===== src/rtl/frame_sequencer.sv =====
// Per-frame scheduler for the two player calculators: waits for both, resolves hits, commits the
// authoritative player registers and sequences round end, scoring and round restart.
module frame_sequencer #(
   parameter int unsigned STATE_DEPTH        = 3,
   parameter int unsigned SPRITE_INDEX_DEPTH = 3,
   parameter int unsigned POSITION_DEPTH     = 10,
   parameter int unsigned PLAYER_WIDTH       = 64,
   parameter int unsigned CALC_TIMEOUT       = 15,
   parameter int unsigned KICK_RANGE         = 40,
   parameter int unsigned GRAB_RANGE         = 8,
   parameter int unsigned KICK_ACTIVE_FRAME  = 2,
   parameter int unsigned GRAB_ACTIVE_FRAME  = 1,
   parameter int unsigned ROUND_END_FRAMES   = 60,
   parameter int unsigned P1_START_POS       = 100,
   parameter int unsigned P2_START_POS       = 500,
   parameter int unsigned SCORE_DEPTH        = 4,
   parameter int unsigned ST_NOTHING         = 0,
   parameter int unsigned ST_KICK            = 1,
   parameter int unsigned ST_GRAB            = 2,
   parameter int unsigned ST_BLOCK           = 3,
   parameter int unsigned ST_WIN             = 4,
   parameter int unsigned ST_LOSE            = 5
) (
   input  logic                          sys_clk,
   input  logic                          reset,
   input  logic                          frame_clk,
   input  logic                          p1_done,
   input  logic                          p2_done,
   input  logic [STATE_DEPTH-1:0]        p1_next_state,
   input  logic [STATE_DEPTH-1:0]        p2_next_state,
   input  logic [SPRITE_INDEX_DEPTH-1:0] p1_next_sprite,
   input  logic [SPRITE_INDEX_DEPTH-1:0] p2_next_sprite,
   input  logic [POSITION_DEPTH-1:0]     p1_next_pos,
   input  logic [POSITION_DEPTH-1:0]     p2_next_pos,
   output logic [STATE_DEPTH-1:0]        p1_state,
   output logic [STATE_DEPTH-1:0]        p2_state,
   output logic [SPRITE_INDEX_DEPTH-1:0] p1_sprite,
   output logic [SPRITE_INDEX_DEPTH-1:0] p2_sprite,
   output logic [POSITION_DEPTH-1:0]     p1_pos,
   output logic [POSITION_DEPTH-1:0]     p2_pos,
   output logic                          p1_hit,
   output logic                          p2_hit,
   output logic                          frame_commit,
   output logic                          round_over,
   output logic                          round_start,
   output logic [SCORE_DEPTH-1:0]        p1_score,
   output logic [SCORE_DEPTH-1:0]        p2_score,
   output logic                          calc_timeout,
   output logic                          frame_overrun
);

   localparam int unsigned CNT_W = $clog2(CALC_TIMEOUT + 1);
   localparam int unsigned RND_W = $clog2(ROUND_END_FRAMES + 1);
   localparam int unsigned GAP_W = POSITION_DEPTH + 2;

   localparam logic [STATE_DEPTH-1:0] S_NOTHING = STATE_DEPTH'(ST_NOTHING);
   localparam logic [STATE_DEPTH-1:0] S_KICK    = STATE_DEPTH'(ST_KICK);
   localparam logic [STATE_DEPTH-1:0] S_GRAB    = STATE_DEPTH'(ST_GRAB);
   localparam logic [STATE_DEPTH-1:0] S_BLOCK   = STATE_DEPTH'(ST_BLOCK);
   localparam logic [STATE_DEPTH-1:0] S_WIN     = STATE_DEPTH'(ST_WIN);
   localparam logic [STATE_DEPTH-1:0] S_LOSE    = STATE_DEPTH'(ST_LOSE);

   localparam logic [SPRITE_INDEX_DEPTH-1:0] KICK_SPR = SPRITE_INDEX_DEPTH'(KICK_ACTIVE_FRAME);
   localparam logic [SPRITE_INDEX_DEPTH-1:0] GRAB_SPR = SPRITE_INDEX_DEPTH'(GRAB_ACTIVE_FRAME);
   localparam logic [POSITION_DEPTH-1:0]     P1_START = POSITION_DEPTH'(P1_START_POS);
   localparam logic [POSITION_DEPTH-1:0]     P2_START = POSITION_DEPTH'(P2_START_POS);
   localparam logic [CNT_W-1:0]              CALC_LIMIT = CNT_W'(CALC_TIMEOUT);
   localparam logic [RND_W-1:0]              RND_LAST   = RND_W'(ROUND_END_FRAMES - 1);
   localparam logic [GAP_W-1:0]              KICK_GAP   = GAP_W'(KICK_RANGE);
   localparam logic [GAP_W-1:0]              GRAB_GAP   = GAP_W'(GRAB_RANGE);

   typedef enum logic [2:0] {
      StIdle,
      StCalc,
      StResolve,
      StCommit,
      StRoundEnd,
      StRestart
   } state_e;

   state_e                          state_q, state_d;
   logic [2:0]                      sync_q;
   logic                            fedge_q;
   logic [CNT_W-1:0]                calc_cnt_q;
   logic [RND_W-1:0]                round_cnt_q;
   logic [STATE_DEPTH-1:0]          p1_state_q, p2_state_q;
   logic [SPRITE_INDEX_DEPTH-1:0]   p1_sprite_q, p2_sprite_q;
   logic [POSITION_DEPTH-1:0]       p1_pos_q, p2_pos_q;
   logic                            p1_hit_q, p2_hit_q;
   logic                            frame_commit_q, round_start_q;
   logic [SCORE_DEPTH-1:0]          p1_score_q, p2_score_q;
   logic                            calc_timeout_q, frame_overrun_q;

   logic                            calc_done, timeout_hit, round_end_hit;
   logic                            p1_win, p2_win;
   logic [GAP_W-1:0]                diff, gap;
   logic                            p1_lands, p2_lands;

   assign calc_done   = p1_done & p2_done;
   assign timeout_hit = (calc_cnt_q == CALC_LIMIT);
   assign p1_win      = (p1_next_state == S_WIN);
   assign p2_win      = (p2_next_state == S_WIN);
   assign round_end_hit = p1_win | p2_win | (p1_next_state == S_LOSE) |
                          (p2_next_state == S_LOSE);

   // Extra headroom bit makes an overlap (negative gap) visible as the sign bit.
   assign diff = GAP_W'(p2_next_pos) - GAP_W'(p1_next_pos) - GAP_W'(PLAYER_WIDTH);
   assign gap  = diff[GAP_W-1] ? '0 : diff;

   assign p1_lands =
      ((p1_next_state == S_KICK) && (p1_next_sprite == KICK_SPR) && (gap <= KICK_GAP) &&
       (p2_next_state != S_BLOCK)) ||
      ((p1_next_state == S_GRAB) && (p1_next_sprite == GRAB_SPR) && (gap <= GRAB_GAP));
   assign p2_lands =
      ((p2_next_state == S_KICK) && (p2_next_sprite == KICK_SPR) && (gap <= KICK_GAP) &&
       (p1_next_state != S_BLOCK)) ||
      ((p2_next_state == S_GRAB) && (p2_next_sprite == GRAB_SPR) && (gap <= GRAB_GAP));

   always_comb begin
      state_d = state_q;
      unique case (state_q)
         StIdle:     if (fedge_q) state_d = StCalc;
         StCalc:     if (calc_done || timeout_hit) state_d = StResolve;
         StResolve:  state_d = StCommit;
         StCommit:   state_d = round_end_hit ? StRoundEnd : StIdle;
         StRoundEnd: if (fedge_q && (round_cnt_q == RND_LAST)) state_d = StRestart;
         StRestart:  state_d = StIdle;
         default:    state_d = StIdle;
      endcase
   end

   always_ff @(posedge sys_clk or negedge reset) begin
      if (!reset) begin
         state_q <= StIdle;
      end else begin
         state_q <= state_d;
      end
   end

   always_ff @(posedge sys_clk or negedge reset) begin
      if (!reset) begin
         sync_q          <= '0;
         fedge_q         <= 1'b0;
         calc_cnt_q      <= '0;
         round_cnt_q     <= '0;
         p1_state_q      <= S_NOTHING;
         p2_state_q      <= S_NOTHING;
         p1_sprite_q     <= '0;
         p2_sprite_q     <= '0;
         p1_pos_q        <= P1_START;
         p2_pos_q        <= P2_START;
         p1_hit_q        <= 1'b0;
         p2_hit_q        <= 1'b0;
         frame_commit_q  <= 1'b0;
         round_start_q   <= 1'b0;
         p1_score_q      <= '0;
         p2_score_q      <= '0;
         calc_timeout_q  <= 1'b0;
         frame_overrun_q <= 1'b0;
      end else begin
         sync_q         <= {sync_q[1:0], frame_clk};
         fedge_q        <= sync_q[1] & ~sync_q[2];
         frame_commit_q <= 1'b0;
         round_start_q  <= 1'b0;

         if (state_q == StCalc) calc_cnt_q <= calc_cnt_q + 1'b1;
         else                   calc_cnt_q <= '0;

         if (state_q == StCommit)                round_cnt_q <= '0;
         else if (state_q == StRoundEnd && fedge_q) round_cnt_q <= round_cnt_q + 1'b1;

         if (state_q == StCalc && timeout_hit && !calc_done) calc_timeout_q <= 1'b1;
         if (fedge_q && (state_q inside {StCalc, StResolve, StCommit, StRestart})) begin
            frame_overrun_q <= 1'b1;
         end

         // Simultaneous landings cancel out.
         if (state_q == StResolve) begin
            p1_hit_q <= p1_lands & ~p2_lands;
            p2_hit_q <= p2_lands & ~p1_lands;
         end

         if (state_q == StCommit) begin
            p1_state_q     <= p1_next_state;
            p2_state_q     <= p2_next_state;
            p1_sprite_q    <= p1_next_sprite;
            p2_sprite_q    <= p2_next_sprite;
            p1_pos_q       <= p1_next_pos;
            p2_pos_q       <= p2_next_pos;
            frame_commit_q <= 1'b1;
            if (p1_win && !p2_win && (p1_score_q != '1)) p1_score_q <= p1_score_q + 1'b1;
            if (p2_win && !p1_win && (p2_score_q != '1)) p2_score_q <= p2_score_q + 1'b1;
         end

         if (state_q == StRestart) begin
            p1_state_q    <= S_NOTHING;
            p2_state_q    <= S_NOTHING;
            p1_sprite_q   <= '0;
            p2_sprite_q   <= '0;
            p1_pos_q      <= P1_START;
            p2_pos_q      <= P2_START;
            p1_hit_q      <= 1'b0;
            p2_hit_q      <= 1'b0;
            round_start_q <= 1'b1;
         end
      end
   end

   assign p1_state      = p1_state_q;
   assign p2_state      = p2_state_q;
   assign p1_sprite     = p1_sprite_q;
   assign p2_sprite     = p2_sprite_q;
   assign p1_pos        = p1_pos_q;
   assign p2_pos        = p2_pos_q;
   assign p1_hit        = p1_hit_q;
   assign p2_hit        = p2_hit_q;
   assign frame_commit  = frame_commit_q;
   assign round_over    = (state_q == StRoundEnd);
   assign round_start   = round_start_q;
   assign p1_score      = p1_score_q;
   assign p2_score      = p2_score_q;
   assign calc_timeout  = calc_timeout_q;
   assign frame_overrun = frame_overrun_q;

endmodule


===== config.mk =====
export PLATFORM = ihp-sg13g2
export DESIGN_NAME = frame_sequencer
export DESIGN_NICKNAME = d
export VERILOG_FILES = /design/src/rtl/frame_sequencer.sv
export SDC_FILE = /design/constraint.sdc
export NUM_CORES = 1
export LEC_CHECK = 0
export ABC_AREA = 1
export BUFFER_PORTS_ARGS = -buffer_cell sg13g2_buf_2
export CAP_MARGIN = 20
export CORE_ASPECT_RATIO = 0.5
export CORE_MARGIN = 18
export CORE_UTILIZATION = 54
export DETAILED_ROUTE_END_ITERATION = 8
export MAX_ROUTING_LAYER = Metal4
export PLACE_DENSITY = 0.82
export SLEW_MARGIN = 20
export SYNTH_ARGS = -nofsm -noshare
export SYNTH_HDL_FRONTEND = slang
export SYNTH_SLANG_ARGS = --single-unit
export TNS_END_PERCENT = 100

===== constraint.sdc =====
create_clock -name sys_clk -period 2.42 [get_ports sys_clk]
set_clock_uncertainty 0.15 [all_clocks]
set_input_delay 0.605 -clock sys_clk [delete_from_list [all_inputs] [get_ports sys_clk]]
set_output_delay 0.605 -clock sys_clk [all_outputs]
set_load 0.05 [all_outputs]

# --- Word-level counts from Yosys, hierarchy flattened ---
# Index checks and enable logic that the tools add are counted.
# W data, S select, Z words.
totals:
  wordCells: 123
  inputBits: 37
  output_inout_bits: 47
  mem_bits_ro: 0
  mem_count: 0
  latch_bits: 0
  ram_bits: 0
  reg_bits: 63
op_classes:
  magnitude_cmp: 2
  reduce_logical: 33
  mux: 27
  multipliers: 0
  n_div: 0
  bitwise: 10
  addsub: 6
  shift: 0
  eq_ne: 26
ops:
  columns: ["op", "n"]
  rows:
  - ["$mux W10", 4]
  - ["$mux W3", 12]
  - ["$logic_and A1 B1 Y1", 19]
  - ["$eq A3 B2 Y1 const B", 6]
  - ["$eq A3 B3 Y1 const B", 6]
  - ["$eq A3 B1 Y1 const B", 5]
  - ["$pmux W3 S5", 1]
  - ["$add A4 B1 Y4 const B", 3]
  - ["$mux W6", 2]
  - ["$sub A11 B8 Y12 const B", 1]
  - ["$le A11 B4 Y1 const B", 1]
  - ["$le A11 B6 Y1 const B", 1]
  - ["$mux W11", 1]
  - ["$sub A10 B10 Y11", 1]
  - ["$ne A4 B4 Y1 const B", 2]
  - ["$add A6 B1 Y6 const B", 1]
  - ["$eq A6 B6 Y1 const B", 1]
  - ["$mux W1", 6]
  - ["$ne A3 B2 Y1 const B", 2]
  - ["$reduce_bool A2 Y1", 3]
  - ["$and A1 B1 Y1", 4]
  - ["$eq A4 B4 Y1 const B", 1]
  - ["$mux W4", 1]
  - ["$ne A2 B2 Y1 const B", 2]
  - ["9 further kinds", 18]

# --- Longest topological paths before layout ---
# Gate-level depths: netlist (run 1).
depth:
  depth_word: 11
  mapped_depth: 20
  depth_no_buf: 20

# --- Worst setup path after synthesis (run 1) ---
# OpenSTA, ideal clock, no wires.
synth_path:
  path_kind: "input port to flip-flop"
  start: "input port p2_next_pos[1]"
  end: "register p1_hit_q, in the netlist p1_hit"
  setup_slack_ps: 403
  required_time_ps: 2150
  n_path_buf: 0
  setup_time_ps: 120
  path_stages: 19
  arrival_time_ps: 1747
  cell_sequence: "inv_4 -> nor2_2 -> nor2_1 -> nand2_2 -> nand3_1 -> nand3_1 -> nand3_1 -> nand2_2 -> nand2_2 -> nand2_2 -> nand3_1 -> nand2_1 -> nand2_1 -> o21ai_1 -> nand3_1 -> nand2_1 -> nor2b_1 -> nand2_1 -> nand2_1"
synth_between:
  elab_chain_cells: 11
  elab_cells_between_ends: 17
  classes_between: "add/sub (2); order compare (2); mux (3); bitwise (2); reduce/logical (8)"
synth_rtl:
  columns: ["element", "line", "source"]
  rows:
  - ["start: declaration", "34", "input logic [POSITION_DEPTH-1:0] p2_next_pos,"]
  - ["$sub A10 B10 Y11 (*)", "107", "assign diff = GAP_W'(p2_next_pos) - GAP_W'(p1_next_pos) - GAP_W'(PLAYER_WIDTH);"]
  - ["$sub A11 B8 Y12 (*)", "107", null]
  - ["$mux W11 (*)", "108", "assign gap = diff[GAP_W-1] ? '0 : diff;"]
  - ["$le A11 B6 Y1", "111, 115", null]
  - ["$logic_and A1 B1 Y1 (2 in a row)", "115", "((p2_next_state == S_KICK) && (p2_next_sprite == KICK_SPR) && (gap <= KICK_GAP) &&"]
  - ["$logic_or A1 B1 Y1", "116", "(p1_next_state != S_BLOCK)) ||"]
  - ["$not A1 Y1", "179", "p1_hit_q <= p1_lands & ~p2_lands;"]
  - ["$and A1 B1 Y1 (*)", "179", null]
  - ["$mux W1 (*)", "178", "if (state_q == StResolve) begin"]
  - ["$mux W1 (*)", "195", "if (state_q == StRestart) begin"]
  - ["end signal: assignment", "179", null]
  - ["end: declaration", "89", "logic p1_hit_q, p2_hit_q;"]
# Mark *: on every way between the ends. The rest lies on a longest branch, timed or not. The select of a mux whose other input is x is not followed.
# A chain may end at the register's enable or synchronous reset.

# --- Worst setup path in the final report (run 1) ---
# Ends and elaborated chain as after synthesis.

==> results.ini, run 1 <==
[worst_hold_path]
hp-class = reg2reg

[sta]
fin_tns_setup_ns = 0
setup_viol_count_final = 0
rsz0062_at_grt = no
fmax_ghz = 0.4965
timing.final.crit_share_pct = 83.23
slew_headroom_pct = 88.55
tightestPinTransition_ns = 0.2870
fin_worst_hold_slack_ns = 0.04663
min_period_ns = 2.014
drv_fanout = 1
slew_violations = 0
hold_viol_final = 0

[synthesis]
yosysTopAreaCell = dfrbpq_1
synth-seq-cells = 63
postSynthAreaPerCell_sq_um = 15.26
synth.net_count = 401
synth_warnings = 1
synth.top_cell.area_share_pct = 55.57
synthesis.area_sq_um = 5554
synth_area_leaders = dfrbpq_1, nand2_1, o21ai_1
syn_inst = 364
ys_types = 22
ys_seq_area_share_pct = 55.57

[clock_network]
cts.clk_slew.worst_paths_ns = 0.03
cts_buffers = 17
clock_sinks = 63
cts_tree = built
clock-root-buffer = buf_8
cts-resized-gates = 0
holdBufCountCts = 0
clk_path_buf_depth = 2
cts_setup_buffers = 0
insertion_delay_ns = 0.29
cts_htree_levels = 4

[route]
drt-vias-per-instance = 5.484
num_vias = 2616
initialDrtViolationCount = 87
drc = 0
antenna_left = 0
dr.pass1.iters = 4
wl_um = 10550
avgRoutedWirePerCell_um = 22.11

[setup_path]
max_stage_delay_ns = 0.18
path_max_fanout = 4
cp_common_cell = nand2_1
path_buf_inv = 3
cp_cell_sequence = buf_2 -> inv_4 -> nor2_2 -> nor2_1 -> nand2_2 -> nand3_1 -> nand3_1 -> nand3_1 -> nand2_1 -> nand3_1 -> nand2_1 -> nand2_1 -> nand2b_1 -> nand2_1 -> inv_1 -> o21ai_1 -> nand3_1 -> nand2_1 -> nor2b_1 -> nand2_1 -> nand2_1
path_class = in2reg
critPathSlowestCell = o21ai_1
crit_family = simple AND/OR/NAND/NOR gates
worst_ep_arrival_time_ns = 2.03
critPathLaunchType = input pin
required_ns = 2.44
endpoint_kind = flop

[placed_design]
gp_congestion = 0.6241
io_buffers = 83
dpl-instance-area_sq_um = 6401
post-place-cells = 459
dp_hpwl_um = 8418

[final_layout]
fin_cells = 477
mostFrequentLayoutCells = buf_2, nand2_1, dfrbpq_1
area_delta_synth_final_pct = 28.85
antennaDiodeCount = 0
final_common_cell = buf_2
fin_area_sq_um = 7156
num-nets-final = 515
layout-drive-gt1-share_pct = 23.69

[die]
die_w_um = 179.4
dieArea_sq_um = 19330
core_sq_um = 9732
tapCellCount = 0
chipHeight_um = 107.7
num_rows = 18
ios = 84
initial_core_util_pct = 57.07

[global_route]
grt_pass1_vias = 2772
grt_max_degree = 17
antenna_found_initial = 0
grt_pass1_wl_um = 16560
grtUsageTotal_pct = 10.69
overflow = 0

[outcome]
violations = fanout limit
status = finished, violations left

[power]
power_leakage_nw = 217.6
powerDensity_nw_per_um2 = 635.0
vdd_drop_max_v = 0.009335

[flow_run]
max_cap_violations = 0

[final cells by class]
class	count	area [sq um]
flip-flops and latches	63	3086
repair buffers	102	898.1
clock buffers	17	749.3
clock inverters	1	5.443
fillers	433	2576
inverters	60	339.3
multi-input cells	234	2077
[flip-flops by register name, indices dropped and copies added (netlist names), 4 cells and up]
name and count:
p1_pos 10, p2_pos 10, round_cnt_q 6, calc_cnt_q 4, p1_score 4, p2_score 4
[cells in the mapped netlist]
library cell	number
nor3_1	10
nand2_1	71
xor2_1	3
nor2_1	21
a221oi_1	1
xnor2_1	9
a21oi_1	13
a22oi_1	4
inv_4	2
inv_1	57
inv_2	1
o21ai_1	43
nor4_1	3
buf_1	7
nand4_1	6
a21o_1	3
nor2_2	2
dfrbpq_1	63
nand2_2	7
nand2b_1	7
nand3_1	20
nor2b_1	11
[path summary, 6_finish.rpt]
kind	depth (start not counted)	endpoint	slack [ns]	start
min in group asynchronous	1	p2_pos[1]$_DFFE_PN0P_	0.42	reset
max in group asynchronous	3	p2_state[1]$_DFFE_PN0P_	1.20	reset
max	21	p1_hit$_DFFE_PN0P_	0.41	p2_next_pos[1]
min reg2reg	0	sync_q[1]$_DFF_PN0_	0.05	sync_q[0]$_DFF_PN0_
max reg2reg	9	p2_pos[5]$_DFFE_PN1P_	0.75	state_q[1]$_DFFE_PN0P_
min	0	sync_q[1]$_DFF_PN0_	0.05	sync_q[0]$_DFF_PN0_
[logic make-up (layout without fill, tap and decap cells)]
group | count (synthesis) | in the layout | share of synthesized area (%)
AOI/OAI and AO/OA | 64 | 64 | 10.88
DFF | 63 | 63 | 55.57
buffers and inverters | 67 | 180 | 7.024
xor gates and xnor gates | 12 | 12 | 3.136
and+or+nand+nor | 158 | 158 | 23.39
[routing by layer]
metal | wire (um) | global-route usage [%] | up-vias
Metal1 | - | - | 1450
Metal2 | 6150 | 20.21 | 1135
Metal3 | 4262 | 11.56 | 31
Metal4 | 135 | 0 | 0
Metal5 | 0 | - | -
[through the flow]
| step | total power (W) | setup slack, ns | utilization (%) |
|---|---|---|---|
| 2_1_floorplan | 0.002806 | 0.4030 | - |
| 3_3_place_gp | 0.003195 | 0.2346 | 65.77 |
| 3_5_place_dp | 0.003217 | 0.1407 | 65.77 |
| 4_1_cts | 0.004578 | 0.4287 | 73.53 |
| 5_1_grt | 0.004733 | 0.1826 | 73.53 |
| 6_report | 0.004544 | 0.4058 | 73.53 |
[power breakdown]
part | internal [W] | switching [W]
combinational | 0.000345 | 0.000867
sequential | 0.00187 | 0.000114
clock | 0.000987 | 0.000360
(Power assumes the default switching activity.)
==> inputs of run 2 (changes only) <==
Settings changed: ABC_AREA 1 to 0, CORE_UTILIZATION 54 to 49, PLACE_DENSITY 0.82 to 0.77.
Clock period 2.42 ns to 1.8 ns, I/O delays scaled along.
==> run 2 against run 1 <==
  * The flow finishes with violations (fanout limit, setup timing)
  * Routed wire length up 32%
  * Area after synthesis up 9.1%
  * Synthesized cell count up 7.1%
  * Register-to-register slack worse by 0.54 ns
  * Cell area up 16%
  * Die area up 15%
  * Largest power group unchanged
  * Highest routed layer unchanged
==> results.ini, run 2 <==
[sta]
hold_viol_final = 0  ; unchanged
fmax_ghz = 0.5019
slew_violations = 0  ; unchanged
fin_worst_hold_slack_ns = 0.04203  ; -0.004592 ns
rsz0062_at_grt = yes
slew_headroom_pct = 83.78  ; -4.8 points
tightestPinTransition_ns = 0.4067  ; +0.1197 ns
timing.final.crit_share_pct = 110.7
drv_fanout = 1  ; unchanged
setup_viol_count_final = 2  ; +2
min_period_ns = 1.992
setup_ws_ns = -0.1923  ; -0.5981 ns

[die]
tapCellCount = 0  ; unchanged
die_w_um = 193.3  ; +7.7%
initial_core_util_pct = 51.07  ; -6.0 points
dieArea_sq_um = 22160  ; +15%
ios = 84  ; unchanged
num_rows = 20  ; +2
core_sq_um = 11870  ; +22%
chipHeight_um = 114.6  ; +6.4%

[route]
wl_metal4_um = 401  ; +200%
metal2_length_um = 7284  ; +18%
drt-vias-per-instance = 5.949  ; +8.5%
num_vias = 3391  ; +30%
antenna_left = 0  ; unchanged
dr.pass1.iters = 5  ; +1
wl_um = 13890  ; +32%
initialDrtViolationCount = 308  ; +250%
drc = 0  ; unchanged
wl_metal3_um = 6200  ; +45%
avgRoutedWirePerCell_um = 24.36  ; +10%
top_layer_used = Metal4

[synthesis]
yosysTopAreaCell = dfrbpq_1
synth.most_common_cell = dfrbpq_1
ys_types = 29  ; +32%
synth.net_count = 427  ; +6.5%
synth_top_flop_cell = dfrbpq_1
synth_common_cells = dfrbpq_1, inv_1, nor2_1
ys_seq_area_share_pct = 50.94  ; -4.6 points
postSynthAreaPerCell_sq_um = 15.54  ; +1.8%
synth_warnings = 1  ; unchanged
synth.top_cell.area_share_pct = 50.94  ; -4.6 points
synth-seq-cells = 63  ; unchanged
synthesis.area_sq_um = 6060  ; +9.1%
synth_area_leaders = dfrbpq_1, a22oi_1, inv_1
syn_inst = 390  ; +7.1%

[setup_path]
path_max_fanout = 4  ; unchanged
critPathLaunchType = input pin
max_stage_delay_ns = 0.18  ; about the same
critPathSlowestCell = nor4_1
path_buf_inv = 3  ; unchanged
required_ns = 1.82  ; -0.62 ns
worst_ep_arrival_time_ns = 2.01  ; -0.02 ns
crit_family = compound AO/OA/AOI/OAI gates
path_class = in2reg
cp_cell_sequence = buf_2 -> nand2b_1 -> buf_1 -> nor3_2 -> nor4_1 -> o21ai_1 -> buf_2 -> and2_2 -> a221oi_1 -> nand3_1 -> a21o_1 -> a22oi_1 -> nor3_2 -> a21o_1
endpoint_kind = flop

[clock_network]
clock_sinks = 63  ; unchanged
clk_path_buf_depth = 2  ; unchanged
insertion_delay_ns = 0.29  ; about the same
cts.clk_slew.worst_paths_ns = 0.03  ; about the same
clock-root-buffer = buf_8
cts_tree = built
cts_buffers = 17  ; unchanged
cts_htree_levels = 4  ; unchanged

[final_layout]
layout-drive-gt1-share_pct = 21.93  ; -1.8 points
fin_cells = 570  ; +19%
mostFrequentLayoutCells = buf_2, buf_1, dfrbpq_1
area_delta_synth_final_pct = 37.13
fin_area_sq_um = 8310  ; +16%
num-nets-final = 608  ; +18%
antennaDiodeCount = 0  ; unchanged
final_common_cell = buf_2
nFillCells = 563  ; +30%

[global_route]
grt_pass1_vias = 3503  ; +26%
grtUsageTotal_pct = 12.02  ; +1.3 points
overflow = 0  ; unchanged
grt_max_degree = 17  ; unchanged
grt_pass1_wl_um = 21780  ; +32%
antenna_found_initial = 0  ; unchanged

[power]
pwr-share-comb_pct = 29.1  ; +2.4 points
powerDensity_nw_per_um2 = 771.3  ; +21%
p_switching_w = 0.001965  ; +47%
swShare_pct = 30.65  ; +1.1 points
clockPowerShare_pct = 28.5  ; -1.2 points
power_leakage_nw = 287.5  ; +32%
finalPower_w = 0.006410  ; +41%
vdd_drop_max_v = 0.006834  ; -27%
internal-power_w = 0.004445  ; +39%
seqPwrFrac_pct = 42.4  ; -1.3 points

[placed_design]
dpl-instance-area_sq_um = 7310  ; +14%
dp_hpwl_um = 10310  ; +22%
io_buffers = 83  ; unchanged
post-place-cells = 542  ; +18%
gp_congestion = 0.6757  ; +8.3%
preCtsSetupSlack_ns = -0.4170  ; -0.5577 ns

[outcome]
violations = fanout limit, setup timing
status = finished, violations left

[flow_run]
max_cap_violations = 0  ; unchanged

[worst_hold_path]
hp-class = reg2reg

run 2: cell count changes in the layout (fill, tap and decap cells not counted), sizes merged, moves of 6 or more:
| cell | delta |
|---|---|
| a21o | +10 |
| a21oi | +6 |
| a22oi | +24 |
| and2 | +11 |
| buf | +73 |
| inv | -10 |
| nand2 | -51 |
| nand2b | +10 |
| nand4 | +6 |
| nor2 | +10 |
| nor2b | +8 |
| o21ai | -13 |
run 2: repair_timing:
| item | in CTS | in global routing |
|---|---|---|
| setup buffers | 7 | 3 |
| hold buffers | 0 | 0 |
| pin swaps | 14 | 19 |
| hold endpoints to repair | 0 | 0 |
| setup endpoints to repair | 2 | 3 |
| gates resized for setup | 15 | 6 |
run 2: layer usage:
| metal | up-vias | GRT usage (%) |
|---|---|---|
| Metal1 | 1741 | - |
| Metal4 | 0 | 0 |
| Metal3 | 86 | 14.18 |
| Metal5 | - | - |
| Metal2 | 1564 | 21.16 |
run 2: through the flow:
| stage | util [%] | setup TNS, ns |
|---|---|---|
| after global placement | 61.61 | -0.7467 |
| after CTS | 69.57 | -0.1309 |
| after global routing | 70.03 | -0.6103 |
| after detailed placement | 61.61 | -0.8072 |
| final | 70.03 | -0.3641 |
| after floorplan | - | -0.2776 |
run 2: power by group through the flow:
stage / Clock, W / Sequential, W / Combinational, W
floorplan: 0 / 0.00317 / 0.000752
global placement: 0 / 0.00273 / 0.00180
detailed placement: 0 / 0.00273 / 0.00183
CTS: 0.00184 / 0.00272 / 0.00186
global route: 0.00190 / 0.00276 / 0.00202
finish: 0.00182 / 0.00272 / 0.00187
run 2: worst paths after layout:
check                                       start                       to  slack, ns  cells after the start
setup / recovery                   p2_next_pos[0]       p2_hit$_DFFE_PN0P_      -0.19                     14
hold / removal                sync_q[0]$_DFF_PN0_      sync_q[1]$_DFF_PN0_       0.04                      0
setup reg to reg           state_q[0]$_DFFE_PN0P_  p1_score[2]$_DFFE_PN0P_       0.21                      6
hold reg to reg               sync_q[0]$_DFF_PN0_      sync_q[1]$_DFF_PN0_       0.04                      0
max in group asynchronous                   reset    p1_pos[3]$_DFFE_PN0P_       0.87                      3
min in group asynchronous                   reset  calc_cnt_q[1]$_DFF_PN0_       0.23                      1
run 2: cell type report:
class	instances	area, sq um	area share, %
multi-input cells	264	2604	31.33
clock inverters	1	5.443	0.06550
flip-flops and latches	63	3086	37.14
clock buffers	17	749.3	9.017
inverters	50	275.8	3.319
repair buffers	175	1589	19.13
run 2: logic make-up (layout without fill, tap and decap cells):
kind of cell / count (synthesis) / count (layout) / synth area share (%)
xor gates and xnor gates: 9 / 9 / 2.156
muxes: 2 / 2 / 0.5989
DFF: 63 / 63 / 50.94
and+or+nand+nor: 157 / 157 / 22.97
buffers and inverters: 63 / 243 / 6.828
AOI/OAI and AO/OA: 96 / 96 / 16.51
==> inputs of run 3 (changes only) <==
Settings changed: PLACE_DENSITY 0.77 to 0.75.
==> run 3 against run 2 <==
  * The run still ends with fanout limit, setup timing unresolved
  * First-iteration DRC count is 40% lower
  * Hold slack improved by 0.0026 ns
  * Register-to-register slack improved by 0.07 ns
  * Fmax is 0.48% higher
  * Non-clock buffer count decreased by 6
  * Critical endpoint is now p1_hit$_DFFE_PN0P_
==> results.ini, run 3 (synthesis results as in run 2) <==
[route]
drc = 0  ; unchanged
wl_um = 13290  ; -4.3%
antenna_left = 0  ; unchanged
dr.pass1.iters = 4  ; -1
initialDrtViolationCount = 185  ; -40%
avgRoutedWirePerCell_um = 23.57  ; -3.3%
drt-vias-per-instance = 5.738  ; -3.6%
num_vias = 3236  ; -4.6%

[placed_design]
gp_congestion = 0.6612  ; -2.1%
dp_hpwl_um = 10600  ; +2.8%
dpl-instance-area_sq_um = 7314  ; about the same
preCtsSetupSlack_ns = -0.5034  ; -0.08633 ns
io_buffers = 83  ; unchanged

[die]
chipHeight_um = 114.6  ; unchanged
dieArea_sq_um = 22160  ; unchanged
initial_core_util_pct = 51.07  ; unchanged
core_sq_um = 11870  ; unchanged
ios = 84  ; unchanged
die_w_um = 193.3  ; unchanged
tapCellCount = 0  ; unchanged
num_rows = 20  ; unchanged

[final_layout]
final_util_pct = 68.76  ; -1.3 points
seqCellArea_sq_um = 3086  ; unchanged
mostFrequentLayoutCells = buf_2, buf_1, dfrbpq_1
final_common_cell = buf_2
nFillCells = 557  ; -1.1%
fin_area_sq_um = 8159  ; -1.8%
antennaDiodeCount = 0  ; unchanged
num-nets-final = 602  ; -0.99%
area_delta_synth_final_pct = 34.64
multi_input_area_sq_um = 2584  ; -0.77%
layout-drive-gt1-share_pct = 21.45  ; -0.48 points

[sta]
slew_violations = 0  ; unchanged
fmax_ghz = 0.5043  ; +0.48%
min_period_ns = 1.983  ; -0.009556 ns
setup_ws_ns = -0.1828  ; +0.009556 ns
fin_tns_setup_ns = -0.3104  ; +0.05373 ns
rsz0062_at_grt = yes
drv_fanout = 1  ; unchanged
setup_viol_count_final = 2  ; unchanged
timing.final.crit_share_pct = 110.2  ; -0.53 points
tightestPinTransition_ns = 0.4857  ; +0.07903 ns
hold_viol_final = 0  ; unchanged
slew_headroom_pct = 80.63  ; -3.2 points

[flow_run]
max_cap_violations = 0  ; unchanged

[outcome]
violations = fanout limit, setup timing
status = finished, violations left

[power]
finalPower_w = 0.006371  ; -0.60%
vdd_drop_max_v = 0.008219  ; +20%
powerDensity_nw_per_um2 = 780.8  ; +1.2%
power_leakage_nw = 295.4  ; +2.7%

[setup_path]
worst_ep_arrival_time_ns = 2.00  ; about the same
required_ns = 1.81  ; about the same
path_buf_inv = 4  ; +1
r2r_slack_ns = 0.28  ; +0.07 ns
endpoint_kind = flop
path_max_fanout = 6  ; +2
path_class = in2reg
critPathSlowestCell = or4_1
cp_cell_sequence = buf_2 -> nor2b_2 -> nor3_2 -> or4_1 -> and3_2 -> buf_1 -> buf_4 -> a22oi_1 -> nand3_1 -> o21ai_1 -> nand2b_1 -> a22oi_1 -> buf_1 -> o21ai_1 -> a21oi_1
critPathLaunchType = input pin
crit_family = simple AND/OR/NAND/NOR gates
max_stage_delay_ns = 0.22  ; +0.04 ns

[global_route]
antenna_found_initial = 0  ; unchanged
grtUsageTotal_pct = 11.58  ; -0.44 points
grt_pass1_vias = 3408  ; -2.7%
grt_pass1_wl_um = 20830  ; -4.4%
overflow = 0  ; unchanged
grt_max_degree = 17  ; unchanged

[clock_network]
cts_buffers = 17  ; unchanged
cts_tree = built
clock_sinks = 63  ; unchanged
clock-root-buffer = buf_8
clk_path_buf_depth = 2  ; unchanged
insertion_delay_ns = 0.29  ; about the same
cts.clk_slew.worst_paths_ns = 0.03  ; about the same
cts_htree_levels = 4  ; unchanged

[worst_hold_path]
hp-class = reg2reg

## run 3: path summary, 6_finish.rpt
kind	end	cells after the start	from
setup reg to reg	p2_pos[6]$_DFFE_PN1P_	6	state_q[0]$_DFFE_PN0P_
min in group asynchronous	frame_commit$_DFF_PN0_	2	reset
setup / recovery	p1_hit$_DFFE_PN0P_	15	p1_next_pos[2]
hold reg to reg	sync_q[1]$_DFF_PN0_	0	sync_q[0]$_DFF_PN0_
max in group asynchronous	p1_pos[3]$_DFFE_PN0P_	3	reset
hold / removal	sync_q[1]$_DFF_PN0_	0	sync_q[0]$_DFF_PN0_
## run 3: per-layer routing
metal | vias up | wire, um | GRT usage [%]
Metal5 | - | 0 | -
Metal4 | 0 | 216 | 0.06328
Metal3 | 46 | 6275 | 13.86
Metal2 | 1457 | 6801 | 20.04
Metal1 | 1733 | - | -
## run 3: layout make-up
type,count,share of cell area [%]
Inverter,50,3.425
Clock inverter,1,0.06671
Timing Repair Buffer,169,17.83
Sequential cell,63,37.83
Clock buffer,17,9.184
Multi-Input combinational cell,264,31.67
## run 3: repair_timing
item,in CTS,in global routing
resized for setup,5,5
gates cloned,0,0
endpoints found under the setup margin,2,2
pin swaps,7,12
hold buffers,0,0
setup buffers,0,3
## run 3: per-stage QoR
stage,hold WS (ns),std cells
2_1_floorplan,0.03358,390
3_3_place_gp,0.03815,543
3_5_place_dp,0.03803,543
4_1_cts,0.04750,561
5_1_grt,0.05202,564
6_report,0.04464,564
## run 3: worst reg2reg max path: cells and delay by family, from the launching register on
| family | cells | stage delay, ns |
|---|---|---|
| AND/OR/NAND/NOR | 3 | 0.59 |
| buffers and inverters | 2 | 0.38 |
| flip-flops | 1 | 0.24 |
| AO/OA/AOI/OAI | 1 | 0.04 |
## run 3: power breakdown
| group | internal, W | switching [W] |
|---|---|---|
| Sequential | 0.00253 | 0.000187 |
| Clock | 0.00133 | 0.000479 |
| Combinational | 0.000568 | 0.00127 |
